===== src/rtl/mips_cpu_ctrl_seq.sv =====
// mips_cpu_ctrl_seq: multicycle control sequencer for the MIPS datapath.
// Fetches an instruction word, decodes it into the team ALU op code and an
// execution class, then walks FETCH -> DECODE -> EXEC -> {MEM -> WB | WB | FETCH}.
// Optional build macro: CTRL_ILLEGAL_TRAP_EN (undecoded instructions halt the
// sequencer instead of retiring as a NOP).
//
// Handshake: an access (FETCH or MEM) is requested for as long as the state is
// held; it completes on the first cycle mem_waitrequest is low, including the
// very first cycle of the state (zero-wait).
module mips_cpu_ctrl_seq #(
  parameter int MD_LATENCY = 4
) (
  input  logic        clk,
  input  logic        rst_n,
  input  logic [31:0] instr_rdata,
  input  logic        mem_waitrequest,
  input  logic        alu_cond,
  output logic [5:0]  alu_op,
  output logic [4:0]  shamt,
  output logic [15:0] imm,
  output logic        alu_src_imm,
  output logic        mem_read,
  output logic        mem_write,
  output logic        iaddr_sel,
  output logic        reg_write,
  output logic        link,
  output logic        pc_write,
  output logic        branch_taken,
  output logic        hilo_write,
  output logic        active,
  output logic [2:0]  dbg_state
);

  typedef enum logic [2:0] {
    ST_FETCH  = 3'd0,
    ST_DECODE = 3'd1,
    ST_EXEC   = 3'd2,
    ST_MEM    = 3'd3,
    ST_WB     = 3'd4,
    ST_HALT   = 3'd5
  } state_t;

  typedef enum logic [3:0] {
    CL_ALU     = 4'd0,  // R/I-type ALU op, writes back
    CL_LOAD    = 4'd1,
    CL_STORE   = 4'd2,
    CL_BR      = 4'd3,  // branch / jump, no writeback
    CL_BR_LINK = 4'd4,  // branch / jump that writes PC+8 to $31
    CL_BR_WB   = 4'd5,  // JALR: redirect plus writeback to rd
    CL_MD      = 4'd6,  // MULT/MULTU/DIV/DIVU
    CL_HILO    = 4'd7,  // MTHI/MTLO
    CL_ILL     = 4'd8
  } iclass_t;

  // Team ALU op codes
  localparam logic [5:0] OP_ADDIU = 6'd0,  OP_ADDU  = 6'd1,  OP_AND   = 6'd2,  OP_ANDI  = 6'd3;
  localparam logic [5:0] OP_BEQ   = 6'd4,  OP_BGEZ  = 6'd5,  OP_BGEZAL= 6'd6,  OP_BGTZ  = 6'd7;
  localparam logic [5:0] OP_BLEZ  = 6'd8,  OP_BLTZ  = 6'd9,  OP_BLTZAL= 6'd10, OP_BNE   = 6'd11;
  localparam logic [5:0] OP_DIV   = 6'd12, OP_DIVU  = 6'd13, OP_J     = 6'd14, OP_JAL   = 6'd15;
  localparam logic [5:0] OP_JALR  = 6'd16, OP_JR    = 6'd17, OP_LB    = 6'd18, OP_LBU   = 6'd19;
  localparam logic [5:0] OP_LH    = 6'd20, OP_LHU   = 6'd21, OP_LUI   = 6'd22, OP_LW    = 6'd23;
  localparam logic [5:0] OP_LWL   = 6'd24, OP_LWR   = 6'd25, OP_MFHI  = 6'd26, OP_MFLO  = 6'd27;
  localparam logic [5:0] OP_MULT  = 6'd28, OP_MULTU = 6'd29, OP_OR    = 6'd30, OP_ORI   = 6'd31;
  localparam logic [5:0] OP_SB    = 6'd32, OP_SH    = 6'd33, OP_SLL   = 6'd34, OP_SLLV  = 6'd35;
  localparam logic [5:0] OP_SLT   = 6'd36, OP_SLTI  = 6'd37, OP_SLTIU = 6'd38, OP_SLTU  = 6'd39;
  localparam logic [5:0] OP_SRA   = 6'd40, OP_SRAV  = 6'd41, OP_SRL   = 6'd42, OP_SRLV  = 6'd43;
  localparam logic [5:0] OP_SUBU  = 6'd44, OP_SW    = 6'd45, OP_XOR   = 6'd46, OP_XORI  = 6'd47;
  localparam logic [5:0] OP_MTHI  = 6'd48, OP_MTLO  = 6'd49;

  localparam int MDW = (MD_LATENCY > 1) ? $clog2(MD_LATENCY) : 1;

  state_t         state, state_nx;
  iclass_t        cls;
  logic [15:0]    ir_lo;
  logic [MDW-1:0] md_cnt;
  logic           md_last;
  logic           fetch_done;

  logic [5:0]     dec_op;
  iclass_t        dec_cls;
  logic           dec_imm;

  logic mem_read_c, mem_write_c, iaddr_sel_c, reg_write_c, link_c;
  logic pc_write_c, branch_taken_c, hilo_write_c;

  // rs is a datapath operand only; the sequencer never looks at it
  logic unused_rs;
  assign unused_rs = ^instr_rdata[25:21];

  assign fetch_done = (state == ST_FETCH) && !mem_waitrequest;
  assign md_last    = (md_cnt == MDW'(MD_LATENCY - 1));

  // Decode the incoming word so alu_op/class are already stable during DECODE
  always_comb begin
    dec_op  = OP_ADDIU;
    dec_cls = CL_ILL;
    dec_imm = 1'b0;
    case (instr_rdata[31:26])
      6'h00: begin
        case (instr_rdata[5:0])
          6'h00: begin dec_op = OP_SLL;   dec_cls = CL_ALU;  end
          6'h02: begin dec_op = OP_SRL;   dec_cls = CL_ALU;  end
          6'h03: begin dec_op = OP_SRA;   dec_cls = CL_ALU;  end
          6'h04: begin dec_op = OP_SLLV;  dec_cls = CL_ALU;  end
          6'h06: begin dec_op = OP_SRLV;  dec_cls = CL_ALU;  end
          6'h07: begin dec_op = OP_SRAV;  dec_cls = CL_ALU;  end
          6'h08: begin dec_op = OP_JR;    dec_cls = CL_BR;   end
          6'h09: begin dec_op = OP_JALR;  dec_cls = CL_BR_WB; end
          6'h10: begin dec_op = OP_MFHI;  dec_cls = CL_ALU;  end
          6'h11: begin dec_op = OP_MTHI;  dec_cls = CL_HILO; end
          6'h12: begin dec_op = OP_MFLO;  dec_cls = CL_ALU;  end
          6'h13: begin dec_op = OP_MTLO;  dec_cls = CL_HILO; end
          6'h18: begin dec_op = OP_MULT;  dec_cls = CL_MD;   end
          6'h19: begin dec_op = OP_MULTU; dec_cls = CL_MD;   end
          6'h1A: begin dec_op = OP_DIV;   dec_cls = CL_MD;   end
          6'h1B: begin dec_op = OP_DIVU;  dec_cls = CL_MD;   end
          6'h21: begin dec_op = OP_ADDU;  dec_cls = CL_ALU;  end
          6'h23: begin dec_op = OP_SUBU;  dec_cls = CL_ALU;  end
          6'h24: begin dec_op = OP_AND;   dec_cls = CL_ALU;  end
          6'h25: begin dec_op = OP_OR;    dec_cls = CL_ALU;  end
          6'h26: begin dec_op = OP_XOR;   dec_cls = CL_ALU;  end
          6'h2A: begin dec_op = OP_SLT;   dec_cls = CL_ALU;  end
          6'h2B: begin dec_op = OP_SLTU;  dec_cls = CL_ALU;  end
          default: ;
        endcase
      end
      6'h01: begin
        case (instr_rdata[20:16])
          5'h00: begin dec_op = OP_BLTZ;   dec_cls = CL_BR;      end
          5'h01: begin dec_op = OP_BGEZ;   dec_cls = CL_BR;      end
          5'h10: begin dec_op = OP_BLTZAL; dec_cls = CL_BR_LINK; end
          5'h11: begin dec_op = OP_BGEZAL; dec_cls = CL_BR_LINK; end
          default: ;
        endcase
      end
      6'h02: begin dec_op = OP_J;     dec_cls = CL_BR;      end
      6'h03: begin dec_op = OP_JAL;   dec_cls = CL_BR_LINK; end
      6'h04: begin dec_op = OP_BEQ;   dec_cls = CL_BR;      end
      6'h05: begin dec_op = OP_BNE;   dec_cls = CL_BR;      end
      6'h06: begin dec_op = OP_BLEZ;  dec_cls = CL_BR;      end
      6'h07: begin dec_op = OP_BGTZ;  dec_cls = CL_BR;      end
      6'h09: begin dec_op = OP_ADDIU; dec_cls = CL_ALU;   dec_imm = 1'b1; end
      6'h0A: begin dec_op = OP_SLTI;  dec_cls = CL_ALU;   dec_imm = 1'b1; end
      6'h0B: begin dec_op = OP_SLTIU; dec_cls = CL_ALU;   dec_imm = 1'b1; end
      6'h0C: begin dec_op = OP_ANDI;  dec_cls = CL_ALU;   dec_imm = 1'b1; end
      6'h0D: begin dec_op = OP_ORI;   dec_cls = CL_ALU;   dec_imm = 1'b1; end
      6'h0E: begin dec_op = OP_XORI;  dec_cls = CL_ALU;   dec_imm = 1'b1; end
      6'h0F: begin dec_op = OP_LUI;   dec_cls = CL_ALU;   dec_imm = 1'b1; end
      6'h20: begin dec_op = OP_LB;    dec_cls = CL_LOAD;  dec_imm = 1'b1; end
      6'h21: begin dec_op = OP_LH;    dec_cls = CL_LOAD;  dec_imm = 1'b1; end
      6'h22: begin dec_op = OP_LWL;   dec_cls = CL_LOAD;  dec_imm = 1'b1; end
      6'h23: begin dec_op = OP_LW;    dec_cls = CL_LOAD;  dec_imm = 1'b1; end
      6'h24: begin dec_op = OP_LBU;   dec_cls = CL_LOAD;  dec_imm = 1'b1; end
      6'h25: begin dec_op = OP_LHU;   dec_cls = CL_LOAD;  dec_imm = 1'b1; end
      6'h26: begin dec_op = OP_LWR;   dec_cls = CL_LOAD;  dec_imm = 1'b1; end
      6'h28: begin dec_op = OP_SB;    dec_cls = CL_STORE; dec_imm = 1'b1; end
      6'h29: begin dec_op = OP_SH;    dec_cls = CL_STORE; dec_imm = 1'b1; end
      6'h2B: begin dec_op = OP_SW;    dec_cls = CL_STORE; dec_imm = 1'b1; end
      default: ;
    endcase
  end

  // State register, instruction latch and MULT/DIV cycle counter
  always_ff @(posedge clk or negedge rst_n) begin
    if (!rst_n) begin
      state       <= ST_FETCH;
      ir_lo       <= 16'h0000;
      cls         <= CL_ALU;
      alu_op      <= 6'd0;
      alu_src_imm <= 1'b0;
      md_cnt      <= '0;
    end else begin
      state <= state_nx;
      if (fetch_done) begin
        ir_lo       <= instr_rdata[15:0];
        cls         <= dec_cls;
        alu_op      <= dec_op;
        alu_src_imm <= dec_imm;
      end
      if ((state == ST_EXEC) && (cls == CL_MD) && !md_last)
        md_cnt <= md_cnt + 1'b1;
      else
        md_cnt <= '0;
    end
  end

  // Next-state and per-state requests/strobes
  always_comb begin
    state_nx       = state;
    mem_read_c     = 1'b0;
    mem_write_c    = 1'b0;
    iaddr_sel_c    = 1'b0;
    reg_write_c    = 1'b0;
    link_c         = 1'b0;
    pc_write_c     = 1'b0;
    branch_taken_c = 1'b0;
    hilo_write_c   = 1'b0;
    case (state)
      ST_FETCH: begin
        mem_read_c  = 1'b1;
        iaddr_sel_c = 1'b1;
        if (!mem_waitrequest) begin
          pc_write_c = 1'b1;
          state_nx   = ST_DECODE;
        end
      end
      ST_DECODE: begin
        if (cls == CL_ILL) begin
`ifdef CTRL_ILLEGAL_TRAP_EN
          state_nx = ST_HALT;
`else
          state_nx = ST_FETCH;
`endif
        end else begin
          state_nx = ST_EXEC;
        end
      end
      ST_EXEC: begin
        case (cls)
          CL_MD: begin
            if (md_last) begin
              hilo_write_c = 1'b1;
              state_nx     = ST_FETCH;
            end
          end
          CL_HILO: begin
            hilo_write_c = 1'b1;
            state_nx     = ST_FETCH;
          end
          CL_BR: begin
            branch_taken_c = alu_cond;
            state_nx       = ST_FETCH;
          end
          CL_BR_LINK, CL_BR_WB: begin
            branch_taken_c = alu_cond;
            state_nx       = ST_WB;
          end
          CL_LOAD, CL_STORE: state_nx = ST_MEM;
          default:           state_nx = ST_WB;
        endcase
      end
      ST_MEM: begin
        if (cls == CL_LOAD) mem_read_c  = 1'b1;
        else                mem_write_c = 1'b1;
        if (!mem_waitrequest)
          state_nx = (cls == CL_LOAD) ? ST_WB : ST_FETCH;
      end
      ST_WB: begin
        reg_write_c = 1'b1;
        link_c      = (cls == CL_BR_LINK);
        state_nx    = ST_FETCH;
      end
      ST_HALT: state_nx = ST_HALT;
      default: state_nx = ST_FETCH;
    endcase
  end

  // Requests and strobes drop the moment reset asserts, even mid-access
  assign mem_read     = mem_read_c     & rst_n;
  assign mem_write    = mem_write_c    & rst_n;
  assign iaddr_sel    = iaddr_sel_c    & rst_n;
  assign reg_write    = reg_write_c    & rst_n;
  assign link         = link_c         & rst_n;
  assign pc_write     = pc_write_c     & rst_n;
  assign branch_taken = branch_taken_c & rst_n;
  assign hilo_write   = hilo_write_c   & rst_n;

  assign active    = (state != ST_HALT);
  assign shamt     = ir_lo[10:6];
  assign imm       = ir_lo;
  assign dbg_state = state;

endmodule


===== config.mk =====
export PLATFORM = asap7
export DESIGN_NAME = mips_cpu_ctrl_seq
export DESIGN_NICKNAME = d
export VERILOG_FILES = /design/src/rtl/mips_cpu_ctrl_seq.sv
export SDC_FILE = /design/constraint.sdc
export NUM_CORES = 1
export LEC_CHECK = 0
export BUFFER_PORTS_ARGS = -buffer_cell BUFx4_ASAP7_75t_R
export CORE_ASPECT_RATIO = 0.8
export CORE_MARGIN = 1.5
export CORE_UTILIZATION = 23
export CORNER = TC
export CTS_CLUSTER_DIAMETER = 5
export DETAILED_ROUTE_END_ITERATION = 10
export SYNTH_ARGS = -nofsm -noshare
export SYNTH_HDL_FRONTEND = slang
export SYNTH_SLANG_ARGS = --single-unit

===== constraint.sdc =====
# times in ps, capacitances in fF
create_clock -name clk -period 393 [get_ports clk]
set_input_delay 58.95 -clock clk [delete_from_list [all_inputs] [get_ports clk]]
set_output_delay 58.95 -clock clk [all_outputs]
set_load 5 [all_outputs]

===== asap7_excerpts/config.mk =====
# Excerpt of asap7/config.mk
# A value set with ?= is a default, which the design's own settings replace.
export DONT_USE_CELLS          = *x1p*_ASAP7* *xp*_ASAP7*
export DONT_USE_CELLS          += SDF* ICG*
export IO_PLACER_H             ?= M4
export IO_PLACER_V             ?= M5
export PLACE_DENSITY ?= 0.60
export MIN_ROUTING_LAYER       ?= M2
export MIN_CLK_ROUTING_LAYER   ?= M4
export MAX_ROUTING_LAYER       ?= M7

===== asap7_excerpts/tech.lef =====
# Excerpt of asap7/lef/asap7_tech_1x_201209.lef
LAYER M1
  TYPE ROUTING ;
  DIRECTION VERTICAL ;
  PITCH 0.036 ;
  WIDTH 0.018 ;
END M1
LAYER M2
  TYPE ROUTING ;
  DIRECTION HORIZONTAL ;
  WIDTH 0.018 ;
  PITCH 0.045 0.036 ;
END M2
LAYER M3
  TYPE ROUTING ;
  DIRECTION VERTICAL ;
  PITCH 0.036 ;
  WIDTH 0.018 ;
END M3
LAYER M4
  TYPE ROUTING ;
  DIRECTION HORIZONTAL ;
  PITCH 0.048 ;
  WIDTH 0.024 ;
END M4
LAYER M5
  TYPE ROUTING ;
  DIRECTION VERTICAL ;
  PITCH 0.048 ;
  WIDTH 0.024 ;
END M5
LAYER M6
  TYPE ROUTING ;
  DIRECTION HORIZONTAL ;
  PITCH 0.064 ;
  WIDTH 0.032 ;
END M6
LAYER M7
  TYPE ROUTING ;
  DIRECTION VERTICAL ;
  PITCH 0.064 ;
  WIDTH 0.032 ;
  TYPE ROUTING ;
  DIRECTION VERTICAL ;
END M7
# Excerpt of asap7/lef/asap7sc7p5t_28_R_1x_220121a.lef
SITE asap7sc7p5t
  CLASS CORE ;
  SIZE 0.054 BY 0.270 ;
END asap7sc7p5t

===== asap7_excerpts/setRC.tcl =====
# Excerpt of asap7/setRC.tcl
# Resistance in kohm and capacitance in fF, per um of wire. Final timing uses extracted values instead.
set_layer_rc -layer M2 -resistance 4.62311E-02 -capacitance 1.84542E-01
set_layer_rc -layer M3 -resistance 3.63251E-02 -capacitance 1.53955E-01
set_layer_rc -layer M4 -resistance 2.03083E-02 -capacitance 1.89434E-01
set_layer_rc -layer M5 -resistance 1.93005E-02 -capacitance 1.71593E-01
set_layer_rc -layer M6 -resistance 1.18619E-02 -capacitance 1.76146E-01
set_layer_rc -layer M7 -resistance 1.25311E-02 -capacitance 1.47030E-01
set_wire_rc -signal -resistance 3.23151E-02 -capacitance 1.73323E-01
set_wire_rc -clock -resistance 5.13971E-02 -capacitance 1.44549E-01

===== asap7_excerpts/cells.lib =====
/* Excerpt of the cell library that the flow read, with its values unchanged. It holds, for a
   selection of cell families, the type with the most instances after synthesis (run 1). Some cells
   of the worst setup path after synthesis (run 1) are included. Delay tables are given for some
   arcs of that path. Further tables are examples, with their first few index points only. Units and
   nominal conditions, the same in each file, are given once. Everything else is left out. */
/* asap7/lib/NLDM/asap7sc7p5t_AO_RVT_TT_nldm_211120.lib.gz */
library (asap7sc7p5t_AO_RVT_TT_nldm_211120) {
  delay_model : table_lookup;
  capacitive_load_unit (1,ff);
  leakage_power_unit : "1pW";
  time_unit : "1ps";
  voltage_unit : "1V";
  nom_temperature : 25;
  nom_voltage : 0.7;
  operating_conditions (PVT_0P7V_25C) {
    process : 1;
    temperature : 25;
    voltage : 0.7;
  }
  power_lut_template (power_template_7x7_x1) {
    variable_1 : input_transition_time;
    variable_2 : total_output_net_capacitance;
  }
  cell (AO21x1_ASAP7_75t_R) {
    area : 0.08748;
    leakage_power () {
      value : 121.333;
    }
    pin (Y) {
      direction : output;
      function : "(A1 * A2) + (B)";
      internal_power () {
        related_pin : "B";
        when : "(!A1 * !A2)";
        rise_power (power_template_7x7_x1) {
          index_1 ("5, 10, 20");
          index_2 ("0.72, 1.44, 2.88");
          values ( \
            "0.101072, 0.105126, 0.108445", \
            "0.096912, 0.100737, 0.104178", \
            "0.092836, 0.0960597, 0.100402" \
          );
        }
      }
    }
    pin (A1) {
      direction : input;
      capacitance : 0.556025;
      rise_capacitance : 0.556025;
      fall_capacitance : 0.547479;
    }
    pin (A2) {
      direction : input;
      capacitance : 0.57002;
      rise_capacitance : 0.57002;
      fall_capacitance : 0.56961;
    }
    pin (B) {
      direction : input;
      capacitance : 0.570737;
      rise_capacitance : 0.56451;
      fall_capacitance : 0.570737;
    }
  }
}
/* asap7/lib/NLDM/asap7sc7p5t_INVBUF_RVT_TT_nldm_220122.lib.gz */
library (asap7sc7p5t_INVBUF_RVT_TT_nldm_211120) {
  lu_table_template (delay_template_7x7_x1) {
    variable_1 : input_net_transition;
    variable_2 : total_output_net_capacitance;
  }
  cell (INVx1_ASAP7_75t_R) {
    area : 0.04374;
    leakage_power () {
      value : 51.1588;
    }
    pin (Y) {
      direction : output;
      function : "!A";
      timing () {
        related_pin : "A";
        timing_sense : negative_unate;
        timing_type : combinational;
        cell_rise (delay_template_7x7_x1) {
          index_1 ("5, 10, 20, 40, 80, 160, 320");
          index_2 ("0.72, 1.44, 2.88, 5.76, 11.52, 23.04, 46.08");
          values ( \
            "6.90715, 9.84125, 15.5755, 26.9756, 49.6911, 95.0852, 185.841", \
            "8.69936, 11.6159, 17.3129, 28.738, 51.4415, 96.774, 187.526", \
            "11.5932, 15.2686, 21.1646, 32.4575, 55.0418, 100.506, 191.151", \
            "15.6899, 20.6986, 28.2361, 39.9619, 62.513, 107.798, 198.791", \
            "21.0838, 28.1233, 38.7407, 54.3196, 77.9532, 123.03, 213.516", \
            "28.5652, 38.3047, 53.061, 74.7708, 106.1, 154.007, 243.749", \
            "38.8422, 52.0426, 72.259, 102.852, 146.785, 210.057, 305.864" \
          );
        }
      }
    }
    pin (A) {
      direction : input;
      capacitance : 0.619928;
      rise_capacitance : 0.619928;
      fall_capacitance : 0.619647;
    }
  }
}
/* asap7/lib/NLDM/asap7sc7p5t_SEQ_RVT_TT_nldm_220123.lib */
library (asap7sc7p5t_SEQ_RVT_TT_nldm_220123) {
  lu_table_template (delay_template_7x7) {
    variable_1 : input_net_transition;
    variable_2 : total_output_net_capacitance;
  }
  power_lut_template (passive_power_template_7x1) {
    variable_1 : input_transition_time;
  }
  cell (DFFASRHQNx1_ASAP7_75t_R) {
    area : 0.37908;
    leakage_power () {
      value : 288.555;
    }
    pin (QN) {
      direction : output;
      function : "IQN";
      timing () {
        related_pin : "CLK";
        timing_sense : non_unate;
        timing_type : rising_edge;
        cell_fall (delay_template_7x7) {
          index_1 ("5, 10, 20, 40, 80, 160, 320");
          index_2 ("0.72, 1.44, 2.88, 5.76, 11.52, 23.04, 46.08");
          values ( \
            "52.3163, 58.133, 67.2161, 80.6453, 102.26, 141.037, 216.121", \
            "54.0278, 59.8579, 68.9454, 82.3745, 103.994, 142.767, 217.848", \
            "57.3852, 63.2169, 72.3062, 85.7377, 107.359, 146.133, 221.215", \
            "63.0432, 68.8819, 77.9739, 91.4094, 113.046, 151.79, 226.828", \
            "71.2421, 77.1001, 86.1947, 99.6339, 121.274, 160.028, 235.072", \
            "82.509, 88.3227, 97.4044, 110.844, 132.466, 171.227, 246.26", \
            "97.6352, 103.419, 112.47, 125.896, 147.549, 186.348, 261.403" \
          );
        }
      }
    }
    pin (CLK) {
      direction : input;
      capacitance : 0.462899;
      rise_capacitance : 0.462899;
      fall_capacitance : 0.461096;
      internal_power () {
        when : "(!D * !RESETN * !SETN * !QN)";
        rise_power (passive_power_template_7x1) {
          index_1 ("5, 10, 20");
          values ( \
            "0.267014, 0.264108, 0.259228" \
          );
        }
      }
    }
    pin (D) {
      direction : input;
      capacitance : 0.561679;
      rise_capacitance : 0.561679;
      fall_capacitance : 0.558755;
    }
    pin (RESETN) {
      direction : input;
      capacitance : 0.73979;
      rise_capacitance : 0.73979;
      fall_capacitance : 0.737324;
    }
    pin (SETN) {
      direction : input;
      capacitance : 1.07945;
      rise_capacitance : 1.07724;
      fall_capacitance : 1.07945;
    }
    ff (IQN,IQNN) {
      clear : "!SETN";
      clocked_on : "CLK";
      next_state : "!D";
      preset : "!RESETN";
    }
  }
}
/* asap7/lib/NLDM/asap7sc7p5t_SIMPLE_RVT_TT_nldm_211120.lib.gz */
library (asap7sc7p5t_SIMPLE_RVT_TT_nldm_211120) {
  lu_table_template (delay_template_7x7_x1) {
    variable_1 : input_net_transition;
    variable_2 : total_output_net_capacitance;
  }
  cell (AND3x1_ASAP7_75t_R) {
    area : 0.08748;
    pin (Y) {
      direction : output;
      function : "(A * B * C)";
      timing () {
        related_pin : "B";
        timing_sense : positive_unate;
        timing_type : combinational;
        cell_rise (delay_template_7x7_x1) {
          index_1 ("5, 10, 20, 40, 80, 160, 320");
          index_2 ("0.72, 1.44, 2.88, 5.76, 11.52, 23.04, 46.08");
          values ( \
            "22.9573, 26.7061, 33.1734, 44.982, 67.8443, 113.285, 204.001", \
            "24.1001, 27.8392, 34.2918, 46.1185, 68.9829, 114.424, 205.138", \
            "26.3619, 30.0796, 36.5231, 48.3377, 71.2109, 116.645, 207.375", \
            "30.2558, 34.1009, 40.6426, 52.5282, 75.4107, 120.863, 211.598", \
            "36.0929, 39.9638, 46.6283, 58.6928, 81.8073, 127.282, 218.033", \
            "44.0733, 48.1499, 54.9234, 67.0659, 90.2441, 136.11, 226.82", \
            "55.2132, 59.7234, 66.812, 79.244, 102.313, 148.075, 239.221" \
          );
        }
      }
    }
    pin (A) {
      direction : input;
      capacitance : 0.589755;
      rise_capacitance : 0.589102;
      fall_capacitance : 0.589755;
    }
    pin (B) {
      direction : input;
      capacitance : 0.553015;
      rise_capacitance : 0.553015;
      fall_capacitance : 0.541101;
    }
    pin (C) {
      direction : input;
      capacitance : 0.55229;
      rise_capacitance : 0.55229;
      fall_capacitance : 0.539277;
    }
  }
}

Cells and area after synthesis (run 1), for the excerpt's cell types.
Instances and area: INVx1 (count 53, area 2.318 sq um); AO21x1 (count 40, area 3.499 sq um); DFFASRHQNx1 (count 32, area 12.131 sq um); AND3x1 (count 18, area 1.575 sq um); other types (31) (count 198, area 20.004 sq um); total (count 341, area 39.526 sq um).

Worst setup path after synthesis (run 1), arc by arc. OpenSTA, ideal clock, no wires.

Kind: register to output. Clock arrival at the launching flip-flop: 0.0 ps.

Arc by arc: DFFASRHQNx1 (timing arc CLK -> QN, transitions rise -> fall, input transition 0.0 ps, fanout 1, output load 0.53 fF, arc delay 49.1 ps, output arrival 49.1 ps); BUFx2 (timing arc A -> Y, transitions fall -> fall, input transition 19.5 ps, fanout 8, output load 5.87 fF, arc delay 32.0 ps, output arrival 81.1 ps); INVx1 (timing arc A -> Y, transitions fall -> rise, input transition 24.1 ps, fanout 7, output load 8.27 fF, arc delay 43.8 ps, output arrival 125.0 ps); AND2x2 (timing arc A -> Y, transitions rise -> rise, input transition 75.0 ps, fanout 3, output load 1.59 fF, arc delay 32.2 ps, output arrival 157.2 ps); AND4x1 (timing arc D -> Y, transitions rise -> rise, input transition 14.0 ps, fanout 4, output load 2.76 fF, arc delay 41.7 ps, output arrival 198.8 ps); AND3x1 (timing arc B -> Y, transitions rise -> rise, input transition 32.1 ps, fanout 1, output load 5.00 fF, arc delay 47.7 ps, output arrival 246.6 ps).

Arrival time: 246.6 ps. Required time: 334.1 ps. Path slack: 87.5 ps.

==> results of run 1 <==
path summary, 6_finish.rpt:
path	to	slack (ps)	depth (start not counted)
max	hilo_write	14	5
max reg2reg	cls[3]	75	4
min	md_cnt[0]	18	1
min reg2reg	alu_src_imm	57	1
min in group clk	alu_src_imm	42	3
max in group asynchronous	imm[9]	351	1
area by class of cell:
type	count	area (µm²)
Fill cell	817	117
Timing Repair Buffer	72	7.32
Tap cell	84	2.45
Inverter	54	2.38
Clock inverter	2	0.160
Clock buffer	6	0.714
Tie cell	32	1.40
Multi-Input combinational cell	221	22.3
Sequential cell	32	12.1
critical path: stages, from the launching register on:
cell         delay, ps
DFFASRHQNx1         89
INVx1               41
AND2x2              30
AND4x1              44
AND3x1              30
BUFx4               30
layer usage:
metal	up-vias	wire length (µm)	global-route usage
M1	1305	-	-
M2	1841	446	0.122
M3	201	411	0.0767
M4	28	101	0.0128
M5	0	27	0.0109
M6	0	0	0
M7	-	0	0
registers in the layout, summed over array words and instances (netlist names):
name and flops:
imm 16, alu_op 6, cls 4, dbg_state 3
md_cnt 2, alu_src_imm 1
cell usage in the layout, fill, tap and decap left out, types with 2 or more instances in the layout:
master	count
BUFx4	75
INVx1	53
AO21x1	40
DFFASRHQNx1	32
TIEHIx1	32
AND2x2	24
AND3x1	18
OR3x1	18
AND4x1	17
OR4x1	13
AOI21x1	11
OA21x2	10
NOR2x1	9
OR2x2	8
NAND2x1	7
OA211x2	7
AOI22x1	6
AND5x1	5
OR5x1	5
XOR2x2	4
OAI21x1	4
AO32x1	3
OAI22x1	2
OA22x2	2
OA33x2	2
BUFx3	2
stage by stage:
stage          worst slack, ps  instances
6_report                  13.9        503
5_1_grt                   1.03        503
4_1_cts                   10.8        503
3_5_place_dp              58.9        495
3_3_place_gp              57.9        495
2_1_floorplan             87.5        372
cell families after synthesis:
family                    count (synthesis)
other                                     1
xor gates and xnor gates                  5
buffers and inverters                    87
DFF                                      32
and+or+nand+nor                         127
AOI/OAI and AO/OA                        89
report_power, final:
part / total, mW / internal [mW] / switching, mW
clock: 0.0708 / 0.0358 / 0.0350
sequential: 0.190 / 0.156 / 0.0344
combinational: 0.390 / 0.175 / 0.216
==> results.md, run 1 <==
* Core Footprint at between 150 and 200 µm²
* Routability cong. at ~0.54
* Post-synthesis xor/xnor area fraction at 0.0203
* Synthesized area at between 30 and 40 µm²
* Synthesized-area fraction occupied by adder cells at 0
* Worst setup SP type: flip-flop
* Clock Tree Buf Depth at 2
* Total gr overflow at 0
* Utilization after layout at 0.295
* Antenna cells at 0
* Critical path class: reg -> out
* Top_reg_cell synth: DFFASRHQNx1
* Worst VDD drop at 0.00383 V
* Data arrival, critical path at approximately 320 ps
* Area delta synth->final at 23.7%
* Number of synthesized register bits at 32
* Post-synthesis simple-gate area fraction at 0.305
* First-pass DRT Iterations at 4
* # IOs at 76
* Compound-cell area share of the yosys netlist at 0.239
* Overall power at ~0.65 mW
* Max-cap viol count at 0
* Final Cycle Share at 0.965
* Via/cell ratio at approximately 6.7
* Fin Hold WS at roughly 18 ps
* Worst hold path type: in -> async
* Main combinational cell family by area after synthesis: simple AND/OR/NAND/NOR gates
* Num CTS Buffers at 5
* Wirelength per Cell at roughly 2.0 µm
* Synth cell types at 35
* Largest net degree at the start of global routing at 39
* Sequential area share after synthesis at 0.307
* Post-Syn Instances at ~340
* Count leader, synth: INVx1
* Core Rows at 42
* Rel. slew slack at 0.543
* Worst r2r src: dbg_state[1]
* Critical Path Fanout Max at 8
* Leak at approximately 37 nW
* PwrDens at ~13000 nW/µm²
* Worst-Margin Slew at ~150 ps
* Final hold viol count at 0
* Status: complete, no violations
* First-pass GRT wire length at around 1500 µm
* IO Port Bufs at 70
* F_max at around 2600 MHz
* Ratio of cells with drive above 1 in the final layout at 0.334
* Cts repair resizes at 0
* CP Capture Type: output port
* Total number of vias at approximately 3400
* CTS root buffer: BUFx4
* YS warnings at 1
* Die height at approximately 15 µm
* Post-synth top area cell: DFFASRHQNx1
* Clock Sink Count at 32
* Final setup skew at around 3.6 ps
* Clk slew on worst S/H paths at between 20 and 25 ps
* Die width at about 18 µm
* Ys async rst share at 1.00
* RSZ-0062 raised after global routing: false
* Die area at 260 µm²
* Yosys top cell area share at 0.307
* Most instantiated cells after synthesis: INVx1 (53), AO21x1 (40), DFFASRHQNx1 (32)
* Clock latency on the worst-skew pair at around 55 ps
* Avg Cell Area, Syn at 0.116 µm²
* Hold Buf Count CTS at 0
* Post-route ant nets at 0
* Final Cell Area at just under 50 µm²
* Post-DP HPWL at roughly 770 µm
* Setup tns final at 0 ps
* Fin crit period at around 380 ps
* Layout Nets at ~450
* Placed Area at 48.0 µm²
* Final setup fails at 0
* Tot GR Track Use at 0.0453
* TritonCTS clock tree: done
* Drc violations at 0
* Routed Wire Length at around 1000 µm
* Max-slew violation count at 0
* Vias in the first global route at a little under 3000
* Setup bufs post-CTS at 0
* Critical path launch point: dbg_state[1]
* CTS H-tree depth at 2
* Data required, critical path at around 330 ps
* Top cells by area in the synthesized netlist: DFFASRHQNx1 (31%), AO21x1 (8.9%), INVx1 (5.9%)
* DRT iter0 DRCs at 128
* Starting Density at 0.238
No activity file was read; power rests on OpenSTA's default activity.
==> run 2, diff against run 1 <==
- clock period: 393 -> 490 ps (I/O delays scaled with it)
==> results.md, run 2 (same netlist as run 1, synthesis figures left out) <==
* Largest net degree at the start of global routing at 39 (unchanged)
* Layout fillers at 792 (-3.1%)
* Leak at 37.3 nW (+0.18%)
* Ratio of cells with drive above 1 in the final layout at 0.334 (unchanged)
* Worst-path cell chain: INVx1 -> AND2x2 -> AND4x1 -> AND3x1 -> BUFx4
* Worst-Margin Slew at 140 ps (-5.86 ps)
* M4 wire len at 114 µm (+13%)
* Core Rows at 42 (unchanged)
* Clk slew on worst S/H paths at 20 ps (about the same)
* Fin cells at 503 (unchanged)
* First-pass GRT wire length at 1570 µm (+2.1%)
* DRT iter0 DRCs at 106 (-17%)
* Slowest cell delay on critical path at 89 ps (about the same)
* Antenna cells at 0 (unchanged)
* Wirelength per Cell at 1.98 µm (+0.91%)
* Data required, critical path at 417 ps (+82 ps)
* CP max-delay cell: DFFASRHQNx1
* CTS H-tree depth at 2 (unchanged)
* Worst VDD drop at 0.00296 V (-23%)
* Worst setup SP type: flip-flop
* Comb power frac at 0.596 (-0.003)
* Top sig layer: M5
* Critical Path Fanout Max at 8 (unchanged)
* F_max at 2520 MHz
* Max-slew violation count at 0 (unchanged)
* Worst hold path type: in -> async
* Final setup skew at 3.48 ps (-0.160 ps)
* Switching pwr at 0.228 mW (-20%)
* CTS root buffer: BUFx4
* Via/cell ratio at 6.83 (+1.7%)
* Seq pwr share at 0.291 (about the same)
* Placed Area at 48.0 µm² (unchanged)
* First-pass DRT Iterations at 4 (unchanged)
* # IOs at 76 (unchanged)
* Clock Tree Buf Depth at 2 (unchanged)
* Placed insts at 495 (unchanged)
* Largest register FFs at 16 (unchanged)
* IO Port Bufs at 70 (unchanged)
* Status: complete, no violations
* Setup bufs post-CTS at 0 (unchanged)
* Overall power at 0.526 mW (-19%)
* TritonCTS clock tree: done
* Tot GR Track Use at 0.0460 (+0.000673)
* Commonest non-fill, non-tap cells in the layout: BUFx4 (75), INVx1 (53), AO21x1 (40)
* Final Cycle Share at 0.810
* Routability cong. at 0.536 (about the same)
* PwrDens at 10700 nW/µm² (-19%)
* Total number of vias at 3434 (+1.7%)
* Post-DP HPWL at 779 µm (+0.78%)
* Multi-input logic area at 22.3 µm² (unchanged)
* Final setup fails at 0 (unchanged)
* RSZ-0062 raised after global routing: false
* Layout Nets at 454 (unchanged)
* Total gr overflow at 0 (unchanged)
* Routed Wire Length at 997 µm (+0.91%)
* Slack of the worst reg-to-reg path at 169 ps (+95 ps)
* Die width at 17.7 µm (unchanged)
* Core Footprint at 166 µm² (unchanged)
* Fin Hold WS at 29.8 ps (+11.6 ps)
* Final Cell Area at 48.9 µm² (+0.12%)
* Reg area at 12.1 µm² (unchanged)
* Post-route ant nets at 0 (unchanged)
* DR WL M3 at 439 µm (+6.8%)
* Commonest non-fill, non-tap cell in the layout: BUFx4
* Die height at 14.7 µm (unchanged)
* Hold Buf Count CTS at 0 (unchanged)
* Critical path class: reg -> out
* Pint at 0.298 mW (-19%)
* CP Capture Type: output port
* Clock Sink Count at 32 (unchanged)
* Area delta synth->final at 23.8%
* Num CTS Buffers at 5 (unchanged)
* M2 wire length at 417 µm (-6.5%)
* Max-cap viol count at 0 (unchanged)
* Data arrival, critical path at 323 ps (+3 ps)
* Rel. slew slack at 0.562 (+0.0183)
* Vias in the first global route at 3049 (+2.9%)
* Final hold viol count at 0 (unchanged)
* Fin crit period at just under 400 ps
* Setup tns final at 0 ps (unchanged)
* Reg2reg path depth at 6 (+2)
* Reg2reg end: alu_op[5]
* Drc violations at 0 (unchanged)
* Sw frac at 0.433 (-0.00411)
* Starting Density at 0.238 (unchanged)
* Cts repair resizes at 0 (unchanged)
* Worst r2r src: dbg_state[0]
* Clock share of power at 0.113 (+0.004)
* Die area at 260 µm² (unchanged)
* Clock latency on the worst-skew pair at 54 ps (about the same)
run 2: metrics by stage:
stage,setup WS (ps),util
after global routing,83.0,0.295
final,93.2,0.295
after floorplan,170,-
after global placement,141,0.289
after CTS,94.6,0.295
after detailed placement,141,0.289
run 2: power groups by stage:
stage               combinational, mW  clock (mW)  sequential (mW)
floorplan                       0.243           0            0.142
global placement                0.314           0            0.155
detailed placement              0.316           0            0.156
CTS                             0.317      0.0605            0.153
global route                    0.328      0.0626            0.156
finish                          0.313      0.0593            0.153
run 2: final cells by class:
cell class,count,share of cell area
Sequential cell,32,0.248
Clock buffer,7,0.0176
Clock inverter,1,0.00149
Timing Repair Buffer,72,0.150
Multi-Input combinational cell,221,0.456
Tie cell,32,0.0286
Tap cell,84,0.0500
Inverter,54,0.0486
run 2: metal layers:
| metal | up-vias | track usage |
|---|---|---|
| M7 | - | 0 |
| M3 | 228 | 0.0813 |
| M2 | 1869 | 0.118 |
| M1 | 1305 | - |
| M5 | 0 | 0.0109 |
| M6 | 0 | 0 |
| M4 | 32 | 0.0145 |
run 2: worst max path at each step:
| stage | start | to | slack, ps | cells past startpoint |
|---|---|---|---|---|
| after floorplan | dbg_state[1] | hilo_write | 170 | 5 |
| after global placement | instr_rdata[28] | cls[1] | 141 | 7 |
| after detailed placement | instr_rdata[28] | cls[1] | 141 | 7 |
| after CTS | dbg_state[1] | hilo_write | 95 | 5 |
| after global routing | dbg_state[1] | hilo_write | 83 | 5 |
| final | dbg_state[1] | hilo_write | 93 | 5 |
run 2: worst max-delay path, delay by kind of cell (launching register included):
kind | cells | cell delay, ps
flops | 1 | 89
simple gates | 3 | 106
buf+inv | 2 | 72
==> run 3, diff against run 2 <==
- clock period: 490 -> 385 ps (I/O delays scaled with it)
==> results.md, run 3 (same netlist as run 1, synthesis figures left out) <==
* Status: complete, no violations
* Hold Buf Count CTS at 0 (unchanged)
* Leak at 37.5 nW (+0.59%)
* CTS H-tree depth at 2 (unchanged)
* Max-slew violation count at 0 (unchanged)
* M4 GRT Util at 0.0131 (-0.00137)
* # IOs at 76 (unchanged)
* Final setup fails at 0 (unchanged)
* Rel. slew slack at 0.566 (+0.00491)
* Cts repair resizes at 0 (unchanged)
* Antenna cells at 0 (unchanged)
* Placed Area at 48.2 µm² (+0.36%)
* Worst hold path type: in -> async
* Via/cell ratio at 6.69 (-2.0%)
* Most frequent CP cell: AND2x2
* Num CTS Buffers at 5 (unchanged)
* Data required, critical path at 327 ps (-89 ps)
* Final Cycle Share at 0.962
* DRT iter0 DRCs at 88 (-17%)
* Worst-path cell chain: AND2x2 -> AND2x2 -> AND4x1 -> AND3x1 -> BUFx4
* Total gr overflow at 0 (unchanged)
* Die height at 14.7 µm (unchanged)
* Worst r2r src: dbg_state[0]
* Setup bufs post-CTS at 0 (unchanged)
* CP Capture Type: output port
* Area delta synth->final at 24.3%
* Pint at 0.381 mW (+28%)
* Layout Nets at 456 (+0.44%)
* Slowest cell delay on critical path at 90 ps (about the same)
* Starting Density at 0.238 (unchanged)
* First-pass GRT wire length at 1580 µm (+0.70%)
* Max-cap viol count at 0 (unchanged)
* Layout fillers at 780 (-1.5%)
* Final hold viol count at 0 (unchanged)
* Final setup skew at 3.78 ps (+0.305 ps)
* Seq pwr share at 0.286 (-0.005)
* Slack of the worst reg-to-reg path at 84 ps (-85 ps)
* PwrDens at 13700 nW/µm² (+27%)
* Tot GR Track Use at 0.0466 (+0.000585)
* M3 GRT Util at 0.0791 (-0.00211)
* Die width at 17.7 µm (unchanged)
* Largest net degree at the start of global routing at 25 (-36%)
* Clk slew on worst S/H paths at 21 ps (about the same)
* Core Rows at 42 (unchanged)
* Vias in the first global route at 3048 (-0.033%)
* Worst-Margin Slew at 139 ps (-1.57 ps)
* Core Footprint at 166 µm² (unchanged)
* Drc violations at 0 (unchanged)
* Critical path class: reg -> out
* Commonest non-fill, non-tap cell in the layout: BUFx4
* Routed Wire Length at 986 µm (-1.1%)
* Comb power frac at 0.602 (+0.006)
* Worst VDD drop at 0.00446 V (+51%)
* TritonCTS clock tree: done
* Worst setup SP type: flip-flop
* CTS root buffer: BUFx4
* Post-DP HPWL at 785 µm (+0.77%)
* Kind of cell adding the most delay to the critical path: simple AND/OR/NAND/NOR gates
* CP max-delay cell: DFFASRHQNx1
* F_max at between 2000 and 3000 MHz
* IO Port Bufs at 70 (unchanged)
* GR peak layer: M2
* M2 Use GR at 0.124 (+0.00545)
* CP Buf/Inv Count at 1 (-1)
* First-pass DRT Iterations at 3 (-1)
* Post-route ant nets at 0 (unchanged)
* Clock latency on the worst-skew pair at 54 ps (about the same)
* Setup tns final at 0 ps (unchanged)
* Switching pwr at 0.290 mW (+27%)
* Die area at 260 µm² (unchanged)
* Final Cell Area at 49.1 µm² (+0.36%)
* Commonest non-fill, non-tap cells in the layout: BUFx4 (75), INVx1 (53), AO21x1 (40)
* Wirelength per Cell at 1.95 µm (-1.5%)
* Clock share of power at 0.112 (about the same)
* Total number of vias at 3377 (-1.7%)
* Clock Tree Buf Depth at 2 (unchanged)
* Data arrival, critical path at 313 ps (-11 ps)
* Reg2reg path depth at 4 (-2)
* Largest register FFs at 16 (unchanged)
* Sw frac at 0.432 (-0.00135)
* Routability cong. at 0.530 (-1.2%)
* RSZ-0062 raised after global routing: false
* Critical Path Fanout Max at 9 (+1)
* Fin crit period at 370 ps
* Reg2reg end: cls[3]
* Clock Sink Count at 32 (unchanged)
* Ratio of cells with drive above 1 in the final layout at 0.337 (+0.00316)
* Overall power at 0.671 mW (+28%)
run 3: changes by cell type in the layout (fill, tap and decap cells not counted), sizes merged:
cell and delta:
BUF +2
run 3: power groups by stage:
stage               Combinational (mW)  Sequential (mW)  Clock [mW]
finish                           0.404            0.192      0.0749
global route                     0.424            0.195      0.0794
CTS                              0.409            0.192      0.0763
detailed placement               0.408            0.195           0
global placement                 0.406            0.194           0
floorplan                        0.310            0.180           0
run 3: worst max-delay path by stage:
stage                    startpoint    endpoint  depth (start not counted)
floorplan              dbg_state[1]  hilo_write                          5
finish                 dbg_state[0]  hilo_write                          5
global route           dbg_state[0]  hilo_write                          5
CTS                    dbg_state[0]  hilo_write                          5
global placement    instr_rdata[28]      cls[1]                          7
detailed placement  instr_rdata[28]      cls[1]                          7
run 3: stage by stage:
step,hold slack [ps],cells,setup WS [ps],utilization
CTS,9.37,505,15.4,0.296
finish,9.68,505,14.7,0.296
global route,9.21,505,4.87,0.296
detailed placement,57.8,497,50.5,0.290
global placement,57.4,497,51.6,0.290
floorplan,36.6,372,80.7,-
run 3: cell type report:
cell class	count	area, µm²	share of cell area
clock buffers	7	0.860	0.0175
repair buffers	74	7.49	0.153
multi-input cells	221	22.3	0.455
clock inverters	1	0.0729	0.00148
inverters	54	2.38	0.0484
well taps	84	2.45	0.0499
flip-flops and latches	32	12.1	0.247
tie cells	32	1.40	0.0285
run 3: layer usage:
layer,up-vias,wire [µm]
M2,1815,433
M5,0,27
M1,1309,-
M4,30,110
M7,-,0
M3,223,415
M6,0,0
